==> config.mk <==
export PLATFORM = ihp-sg13g2
export DESIGN_NAME = div32
export DESIGN_NICKNAME = d
export VERILOG_FILES = /design/src/rtl/mdu_pkg.sv /design/src/rtl/div_step.sv /design/src/rtl/div32.sv
export SDC_FILE = /design/constraint.sdc
export NUM_CORES = 1
export LEC_CHECK = 0
export BUFFER_PORTS_ARGS = -buffer_cell sg13g2_buf_4
export CORE_MARGIN = 24
export CORE_UTILIZATION = 54
export DETAILED_ROUTE_END_ITERATION = 10
export HOLD_SLACK_MARGIN = 0.15
export PLACE_DENSITY = 0.78
export SYNTH_ARGS = -nofsm -noshare
export SYNTH_HDL_FRONTEND = slang
export SYNTH_SLANG_ARGS = --single-unit
==> constraint.sdc <==
create_clock -name clk -period 4.95 [get_ports clk]
set_clock_uncertainty 0.15 [all_clocks]
set_input_delay 0.99 -clock clk [delete_from_list [all_inputs] [get_ports clk]]
set_output_delay 0.99 -clock clk [all_outputs]
set_load 0.01 [all_outputs]
==> src/rtl/mdu_pkg.sv <==
// Shared definitions for the multiply/divide unit: divider state encoding,
// iteration count and the divide-by-zero quotient value.
package mdu_pkg;

  // Divider sequencing states
  typedef enum logic [2:0] {
    DIV_IDLE = 3'd0,
    DIV_PREP = 3'd1,
    DIV_CALC = 3'd2,
    DIV_FIX  = 3'd3,
    DIV_DONE = 3'd4
  } div_state_e;

  // One restore step per quotient bit
  localparam int DIV_ITERS = 32;

  // Width of the iteration counter; it wraps to zero on the final step
  localparam int DIV_CNT_W = $clog2(DIV_ITERS);

  // Quotient reported when the divisor is zero (MIPS leaves it unpredictable,
  // this pipeline pins it to all ones)
  localparam logic [31:0] DIV_DBZ_QUO = 32'hFFFF_FFFF;

  // True on the iteration whose counter value wraps back to zero
  function automatic logic div_is_last(input logic [DIV_CNT_W-1:0] cnt);
    return cnt == DIV_CNT_W'(DIV_ITERS - 1);
  endfunction

endpackage

==> src/rtl/div_step.sv <==
// One restoring-division step: shift the next dividend bit into the partial
// remainder, try subtracting the divisor, keep the difference if it is
// non-negative and report the resulting quotient bit.
module div_step #(
  parameter int WIDTH = 32
) (
  input  logic [WIDTH:0]   prem_i,
  input  logic             dvd_msb_i,
  input  logic [WIDTH-1:0] dvs_i,
  output logic [WIDTH:0]   prem_o,
  output logic             q_bit_o
);

  logic [WIDTH+1:0] shifted;
  logic [WIDTH+1:0] trial;

  // Shift-and-subtract. The partial remainder is always below the divisor,
  // so its top bit is zero and the extra guard bit of the subtraction only
  // ever carries the borrow; keeping the full width avoids dropping bits.
  always_comb begin
    shifted = {prem_i, dvd_msb_i};
    trial   = shifted - {2'b00, dvs_i};
    if (!trial[WIDTH+1]) begin
      prem_o  = trial[WIDTH:0];
      q_bit_o = 1'b1;
    end else begin
      prem_o  = shifted[WIDTH:0];
      q_bit_o = 1'b0;
    end
  end

endmodule

==> src/rtl/div32.sv <==
// Sequential 32-bit restoring divider for DIV/DIVU. Quotient goes to LO,
// remainder to HI; a fixed 35-cycle latency from the start edge to done.
module div32
  import mdu_pkg::*;
#(
  parameter int WIDTH = 32
) (
  input  logic             clk,
  input  logic             rst,
  input  logic             start,
  input  logic             is_signed,
  input  logic [WIDTH-1:0] a,
  input  logic [WIDTH-1:0] b,
  input  logic             flush,
  output logic             busy,
  output logic             done,
  output logic [WIDTH-1:0] quo,
  output logic [WIDTH-1:0] rem,
  output logic             dbz
);

  div_state_e           state_q, state_d;
  logic [WIDTH-1:0]     a_q, a_d;
  logic [WIDTH-1:0]     b_q, b_d;
  logic                 sgn_q, sgn_d;
  logic [WIDTH-1:0]     dvd_q, dvd_d;
  logic [WIDTH-1:0]     dvs_q, dvs_d;
  logic [WIDTH:0]       prem_q, prem_d;
  logic [DIV_CNT_W-1:0] cnt_q, cnt_d;
  logic                 qneg_q, qneg_d;
  logic                 rneg_q, rneg_d;
  logic                 bz_q, bz_d;
  logic [WIDTH-1:0]     quo_q, quo_d;
  logic [WIDTH-1:0]     rem_q, rem_d;
  logic                 dbz_q, dbz_d;

  logic                 a_neg;
  logic                 b_neg;
  logic [WIDTH:0]       step_prem;
  logic                 step_q_bit;

  assign a_neg = sgn_q & a_q[WIDTH-1];
  assign b_neg = sgn_q & b_q[WIDTH-1];

  // The dividend register shifts out its MSB each step and the new quotient
  // bit shifts in at the bottom, so it ends up holding the quotient.
  div_step #(
    .WIDTH(WIDTH)
  ) u_step (
    .prem_i    (prem_q),
    .dvd_msb_i (dvd_q[WIDTH-1]),
    .dvs_i     (dvs_q),
    .prem_o    (step_prem),
    .q_bit_o   (step_q_bit)
  );

  // Next-state and datapath update for each phase of the division
  always_comb begin
    state_d = state_q;
    a_d     = a_q;
    b_d     = b_q;
    sgn_d   = sgn_q;
    dvd_d   = dvd_q;
    dvs_d   = dvs_q;
    prem_d  = prem_q;
    cnt_d   = cnt_q;
    qneg_d  = qneg_q;
    rneg_d  = rneg_q;
    bz_d    = bz_q;
    quo_d   = quo_q;
    rem_d   = rem_q;
    dbz_d   = dbz_q;

    unique case (state_q)
      DIV_IDLE: begin
        if (start && !flush) begin
          a_d     = a;
          b_d     = b;
          sgn_d   = is_signed;
          state_d = DIV_PREP;
        end
      end

      DIV_PREP: begin
        if (flush) begin
          state_d = DIV_IDLE;
        end else begin
          dvd_d   = a_neg ? -a_q : a_q;
          dvs_d   = b_neg ? -b_q : b_q;
          qneg_d  = a_neg ^ b_neg;
          rneg_d  = a_neg;
          bz_d    = (b_q == '0);
          prem_d  = '0;
          cnt_d   = '0;
          state_d = DIV_CALC;
        end
      end

      DIV_CALC: begin
        if (flush) begin
          state_d = DIV_IDLE;
        end else begin
          prem_d = step_prem;
          dvd_d  = {dvd_q[WIDTH-2:0], step_q_bit};
          cnt_d  = cnt_q + 1'b1;
          if (div_is_last(cnt_q)) begin
            state_d = DIV_FIX;
          end
        end
      end

      DIV_FIX: begin
        if (flush) begin
          state_d = DIV_IDLE;
        end else begin
          if (bz_q) begin
            quo_d = WIDTH'(DIV_DBZ_QUO);
            rem_d = a_q;
            dbz_d = 1'b1;
          end else begin
            quo_d = qneg_q ? -dvd_q : dvd_q;
            rem_d = rneg_q ? -prem_q[WIDTH-1:0] : prem_q[WIDTH-1:0];
            dbz_d = 1'b0;
          end
          state_d = DIV_DONE;
        end
      end

      DIV_DONE: begin
        state_d = DIV_IDLE;
      end

      default: begin
        state_d = DIV_IDLE;
      end
    endcase
  end

  // State and datapath registers; reset aborts any division in flight
  always_ff @(posedge clk or posedge rst) begin
    if (rst) begin
      state_q <= DIV_IDLE;
      a_q     <= '0;
      b_q     <= '0;
      sgn_q   <= 1'b0;
      dvd_q   <= '0;
      dvs_q   <= '0;
      prem_q  <= '0;
      cnt_q   <= '0;
      qneg_q  <= 1'b0;
      rneg_q  <= 1'b0;
      bz_q    <= 1'b0;
      quo_q   <= '0;
      rem_q   <= '0;
      dbz_q   <= 1'b0;
    end else begin
      state_q <= state_d;
      a_q     <= a_d;
      b_q     <= b_d;
      sgn_q   <= sgn_d;
      dvd_q   <= dvd_d;
      dvs_q   <= dvs_d;
      prem_q  <= prem_d;
      cnt_q   <= cnt_d;
      qneg_q  <= qneg_d;
      rneg_q  <= rneg_d;
      bz_q    <= bz_d;
      quo_q   <= quo_d;
      rem_q   <= rem_d;
      dbz_q   <= dbz_d;
    end
  end

  assign busy = (state_q == DIV_PREP) || (state_q == DIV_CALC) || (state_q == DIV_FIX);
  assign done = (state_q == DIV_DONE);
  assign quo  = quo_q;
  assign rem  = rem_q;
  assign dbz  = dbz_q;

endmodule
==> results.json, run 1 <==
{
  "synth_flop_cell": "dfrbpq_1",
  "wire_per_inst_um": 26.54,
  "timing.hold.ws_ps": 146.2,
  "syn_nets": 1719,
  "grt_pass1_vias": 11680,
  "initial_core_util_pct": 55.40,
  "taps": 0,
  "metal3RoutedLength_mm": 22.08,
  "cap_violations": 0,
  "cp-end-kind": "flop",
  "cts_setup_buffers": 0,
  "postSynthCellCount": 1650,
  "rsz0062_at_grt": "false",
  "firstDrtPassIters": 4,
  "finalMaxSlewViolations": 0,
  "grt_max_degree": 9,
  "nFillCells": 2277,
  "grt.overflow.total": 0,
  "crit_path_start_kind": "flop",
  "synth-seq-area-share_pct": 45.83,
  "worstSkewPairLatency_ps": 300,
  "gp_congestion": 0.5134,
  "via_per_inst": 6.282,
  "insertedDiodeCount": 0,
  "min_period_over_period_pct": 72.05,
  "cts.path.max_buffers": 3,
  "path_clk_slew_ps": 20,
  "syn_area_um2": 25440,
  "drt_iter0_drc": 683,
  "die_w_um": 265.1,
  "crit_fanout": 8,
  "numPortBuffers": 135,
  "status": "finished, final reports clean",
  "hold_path_class": "flop to flop",
  "antenna_found_initial": 0,
  "vias": 11600,
  "grt_pass1_wl_mm": 76.73,
  "worstPathRequired_ps": 4970,
  "fin_setup_tns_ps": 0,
  "synth_largest_area_cell": "dfrbpq_1",
  "cts_tree": "done",
  "dp_hpwl_mm": 38.62,
  "grt_usage_pct": 9.122,
  "cts_root_buffer": "buf_8",
  "die_h_um": 265.1,
  "htreeDepth": 3,
  "seqCellArea_um2": 11660,
  "drcViolationCount": 0,
  "drt-total-wl_mm": 49.02,
  "rows": 56,
  "design_area_um2": 29330,
  "hold_violations": 0,
  "area_growth_pct": 15.26,
  "fin_crit_ps": 3567,
  "critPathArrivalTime_ps": 3590,
  "timing.fmax_mhz": 280.4,
  "layout_commonest_cell": "dfrbpq_1",
  "io_pins": 136,
  "p_per_area_nw_per_um2": 297.3,
  "critPathKind": "flop to flop",
  "core_area_um2": 45930,
  "numCtsBuffers": 39,
  "ant_nets": 0,
  "fin_nets": 1915,
  "final_cell_mix": "dfrbpq_1 (238), o21ai_1 (207), nand2_1 (186), buf_1 (139), buf_4 (135)",
  "multi_input_area_um2": 12230,
  "synth_cell_types": 32,
  "place_area_um2": 27340,
  "synth.top_cell.area_share_pct": 45.83,
  "cts.sink_count": 238,
  "ys_ff_latch": 238,
  "yosys-top-cells-area": "dfrbpq_1 (46%), o21ai_1 (7.4%), nand2_1 (5.3%)",
  "drive_above_1_share_pct": 10.07,
  "syn_avg_cell_area_um2": 15.42,
  "p_leak_uw": 1.240,
  "tightestPinTransition_ps": 611.5,
  "ir_drop_v": 0.009124,
  "yosys_warnings": 1,
  "drv_fanout": 0,
  "setup_viol": 0,
  "metal4_length_mm": 1.450,
  "die-area_um2": 70260,
  "wl_metal2_mm": 25.49,
  "slew_headroom_pct": 75.61
}
-- final timing paths --
check                           startpoint         to  slack, ps  depth (start not counted)
worst max-delay path             prem_q[1]  prem_q[8]       1380                         16
worst min-delay path               rem[18]    rem[18]        150                          2
worst max register to register   prem_q[1]  prem_q[8]       1380                         16
worst min register to register     rem[18]    rem[18]        150                          2
max in group asynchronous              rst     rem[3]       2720                          7
min in group asynchronous              rst    b_q[28]        780                          2
-- registers in the layout, summed over array words and instances (netlist names), 3 cells and up --
| signal | count |
|---|---|
| a_q | 32 |
| b_q | 32 |
| cnt_q | 5 |
| dvd_q | 32 |
| dvs_q | 32 |
| prem_q | 33 |
| quo | 32 |
| rem | 32 |
| state_q | 3 |
-- per-layer routing --
metal   vias to the layer above  global-route usage (%)  share of wire (%)
Metal5                        -                       0                  0
Metal4                        0                 0.09259                3.0
Metal3                      270                   14.95                 45
Metal2                     5208                   22.17                 52
Metal1                     6125                       -                  -
-- Yosys cell counts (all sizes together), types with 14 or more instances --
master,n
a21o,20
o21ai,207
nand3,56
nor4,19
inv,87
a221oi,14
nand2,187
a21oi,100
a22oi,34
nand4,15
nand2b,37
nor3,36
dfrbpq,238
nor2b,29
nor2,118
xor2,83
or2,22
mux2,69
and2,18
buf,139
xnor2,90
-- stage by stage --
stage	setup slack (ps)	util, %	total power, uW	cells
floorplan	1564	-	6187	1650
global placement	1569	59.54	6905	1786
detailed placement	1497	59.54	7015	1786
CTS	1475	63.86	8715	1847
global route	1068	63.86	9214	1847
finish	1383	63.86	8719	1847
-- where the power goes --
group,internal (uW),switching [uW],total [uW]
sequential,3540,533,4080
combinational,1430,1590,3020
clock,1070,556,1630
total,6040,2680,8720
-- what timing repair did --
item	4_1_cts	5_1_grt
hold buffers	19	0
gates resized for setup	0	0
hold endpoints to repair	19	0
endpoints found under the setup margin	0	0
-- worst max-delay path, cell delays in order, from the launching register on --
cell	delay, ps
dfrbpq_1	270
nor2b_2	160
a221oi_1	60
a221oi_1	270
o21ai_1	190
a221oi_1	370
a21oi_1	210
nor2_1	200
a221oi_1	150
o21ai_1	340
buf_1	200
buf_1	140
buf_1	160
buf_1	190
nand4_1	160
xnor2_1	120
o21ai_1	80
-- logic make-up (layout without fill, tap and decap cells) --
kind of cell	Yosys count	after routing	share of synthesized area, %
flip-flops	238	238	45.83
buffers and inverters	226	423	6.097
AO/OA/AOI/OAI	375	375	14.19
AND/OR/NAND/NOR	569	569	19.09
XOR/XNOR	173	173	9.870
multiplexers	69	69	4.921
-- cell type report --
cell class	instances	area share (%)
clock inverter	1	0.02475
clock buffer	41	5.673
sequential	238	39.76
timing repair buffer	294	11.21
multi-input combinational	1186	41.71
inverter	87	1.621
Note: power is estimated with default switching activity, not from simulation.
==> run 2, diff against run 1 <==
--- a/config.mk
+++ b/config.mk
@@ -5,12 +5,13 @@
 export SDC_FILE = /design/constraint.sdc
 export NUM_CORES = 1
 export LEC_CHECK = 0
+export ABC_AREA = 1
 export BUFFER_PORTS_ARGS = -buffer_cell sg13g2_buf_4
 export CORE_MARGIN = 24
-export CORE_UTILIZATION = 54
+export CORE_UTILIZATION = 60
 export DETAILED_ROUTE_END_ITERATION = 10
 export HOLD_SLACK_MARGIN = 0.15
-export PLACE_DENSITY = 0.78
+export PLACE_DENSITY = 0.82
 export SYNTH_ARGS = -nofsm -noshare
 export SYNTH_HDL_FRONTEND = slang
 export SYNTH_SLANG_ARGS = --single-unit
==> constraint.sdc (replaced) <==
create_clock -name clk -period 3.5 [get_ports clk]
set_clock_uncertainty 0.15 [all_clocks]
set_input_delay 0.7 -clock clk [delete_from_list [all_inputs] [get_ports clk]]
set_output_delay 0.7 -clock clk [all_outputs]
set_load 0.01 [all_outputs]
==> run 2 against run 1 <==
  * Area after synthesis fell by 0.46%
  * Global-route usage up 0.87 points
  * Fmax increased by 4.7%
  * Clock power grew 41%
  * First-iteration DRC count up 25%
  * Synthesized cell count increased by 9.6%
  * Wire length grew 4.0%
  * Sequential power grew 45%
  * Largest power group unchanged
  * Hold slack gained 2.6 ps
  * Critical path depth up 23
==> results.json, run 2 <==
{
  "status": "finished, final reports clean",
  "setup_viol": 0,
  "slowest_stage": "dfrbpq_2",
  "yosys_warnings": 1,
  "holdPathEnd": "quo[17]",
  "tightestPinTransition_ps": 301.9,
  "nFillCells": 1801,
  "timing.fmax_mhz": 293.7,
  "cap_violations": 0,
  "core_area_um2": 41160,
  "grt_usage_pct": 9.991,
  "fin_crit_ps": 3405,
  "synth_cell_types": 29,
  "syn_nets": 1877,
  "fin_nets": 2188,
  "postSynthCellCount": 1808,
  "critPathKind": "flop to flop",
  "rsz0062_at_grt": "true",
  "grt_pass1_vias": 12030,
  "synth_largest_area_cell": "dfrbpq_1",
  "wire_per_inst_um": 24.06,
  "ir_drop_v": 0.009908,
  "cts_tree": "done",
  "syn_avg_cell_area_um2": 14.01,
  "gp_congestion": 0.5283,
  "drt-total-wl_mm": 51.00,
  "drv_fanout": 0,
  "worstPathRequired_ps": 3510,
  "reg2reg_slack_ps": 90,
  "min_period_over_period_pct": 97.29,
  "cp-startpoint": "prem_q[0]",
  "cts_root_buffer": "buf_8",
  "yosys-top-cells-area": "dfrbpq_1 (46%), nand2_1 (8.8%), a21oi_1 (6.7%)",
  "io_pins": 136,
  "synth.most_common_cell": "nand2_1",
  "cpMostUsedCell": "nor2_2",
  "p_per_area_nw_per_um2": 453.8,
  "worstReg2RegEnd": "rem[30]",
  "area_growth_pct": 19.72,
  "numPortBuffers": 135,
  "die_h_um": 253.5,
  "largest_reg_flops": 33,
  "antenna_found_initial": 0,
  "die_w_um": 253.5,
  "numCtsBuffers": 39,
  "slew_headroom_pct": 87.96,
  "metal3RoutedLength_mm": 21.38,
  "synth.top_cell.area_share_pct": 46.04,
  "rr_startpoint": "prem_q[0]",
  "worstRegToRegCells": 39,
  "top_register": "prem_q",
  "hold_path_class": "flop to flop",
  "synth_flop_cell": "dfrbpq_1",
  "syn_area_um2": 25330,
  "die-area_um2": 64240,
  "crit_fanout": 6,
  "drcViolationCount": 0,
  "path_delay_family": "simple AND/OR/NAND/NOR gates",
  "metal4_length_mm": 2.493,
  "worstSkewPairLatency_ps": 300,
  "design_area_um2": 30320,
  "insertedDiodeCount": 0,
  "crit_path_start_kind": "flop",
  "crit_buf_inv": 10,
  "htreeDepth": 3,
  "hold_start": "quo[17]",
  "drive_above_1_share_pct": 18.16,
  "critPathArrivalTime_ps": 3420,
  "drt_iter0_drc": 857,
  "slowest_delay_ps": 200,
  "rows": 53,
  "via_per_inst": 6.042,
  "cts.path.max_buffers": 3,
  "cts.sink_count": 238,
  "grt.overflow.total": 0,
  "wl_metal2_mm": 27.13,
  "holdPathStages": 2,
  "synthTopCellsByCount": "nand2_1 (306), dfrbpq_1 (238), inv_1 (192), a21oi_1 (187), nor2_1 (164)",
  "initial_core_util_pct": 61.54,
  "final_util_pct": 73.67,
  "grt_max_degree": 9,
  "p_leak_uw": 0.9112,
  "ys_ff_latch": 238,
  "final_cell_mix": "nand2_1 (255), dfrbpq_1 (234), buf_1 (217), inv_1 (185), a21oi_1 (185)",
  "grt_pass1_wl_mm": 77.87,
  "layout_commonest_cell": "nand2_1",
  "cp-end-kind": "flop",
  "firstDrtPassIters": 5,
  "path_clk_slew_ps": 20,
  "synth-seq-area-share_pct": 46.04,
  "hold_violations": 0,
  "ant_nets": 0,
  "taps": 0,
  "finalMaxSlewViolations": 0,
  "vias": 12810,
  "place_area_um2": 27660,
  "dp_hpwl_mm": 39.62
}
==> run 2: metrics by stage <==
| step | cells | setup WS, ps | total power, uW | TNS [ps] | hold slack [ps] |
|---|---|---|---|---|---|
| after global routing | 2120 | -143.4 | 14550 | -3118 | 156.4 |
| after global placement | 2003 | 170.0 | 10570 | 0 | 133.5 |
| after detailed placement | 2003 | 27.40 | 10800 | 0 | 134.2 |
| after floorplan | 1808 | 403.6 | 9323 | 0 | 113.3 |
| after CTS | 2051 | 26.20 | 13160 | 0 | 150.4 |
| final | 2120 | 94.98 | 13760 | 0 | 148.8 |
==> run 2: cells by family after synthesis <==
group / share of synthesized area, %
flops: 46.04
mux: 1.791
buf+inv: 8.210
simple gates: 23.51
xor+xnor: 5.617
compound gates: 14.84
==> run 2: worst max-delay path by stage <==
| stage | end | slack (ps) | cells after the start |
|---|---|---|---|
| 6_report | rem[30] | 90 | 39 |
| 3_3_place_gp | prem_q[10] | 170 | 40 |
| 2_1_floorplan | a_q[0] | 400 | 1 |
| 3_5_place_dp | rem[31] | 30 | 39 |
| 4_1_cts | prem_q[10] | 30 | 40 |
| 5_1_grt | rem[30] | -140 | 39 |
==> run 2: where the power goes <==
group	internal, uW	switching, uW
combinational	2380	3150
clock	1520	784
sequential	5280	653
total	9170	4590
==> run 2: tightest hold or removal path, delay by kind of cell, from the launching register on <==
family	cells	cell delay [ps]
compound gates	1	50
flops	1	170
buf+inv	1	30
==> run 2: repair_timing <==
action,4_1_cts,5_1_grt
setup endpoints to repair,1,49
pin swaps,0,32
endpoints found under the hold margin,5,0
gates resized for setup,0,97
hold buffers,5,0
setup buffers,1,70
==> run 2: per-layer routing <==
metal	vias up	global-route usage, %	share of wire (%)
Metal2	5726	25.68	53
Metal1	6645	-	-
Metal4	0	0.08714	4.9
Metal5	-	0	0
Metal3	438	15.30	42
==> run 2: final cells by class <==
type | count | area, um^2 | area share [%]
flip-flops and latches | 238 | 11670 | 38.48
repair buffers | 370 | 3832 | 12.64
clock inverters | 1 | 7.258 | 0.02393
inverters | 219 | 1276 | 4.207
clock buffers | 41 | 1664 | 5.487
multi-input cells | 1251 | 11880 | 39.17
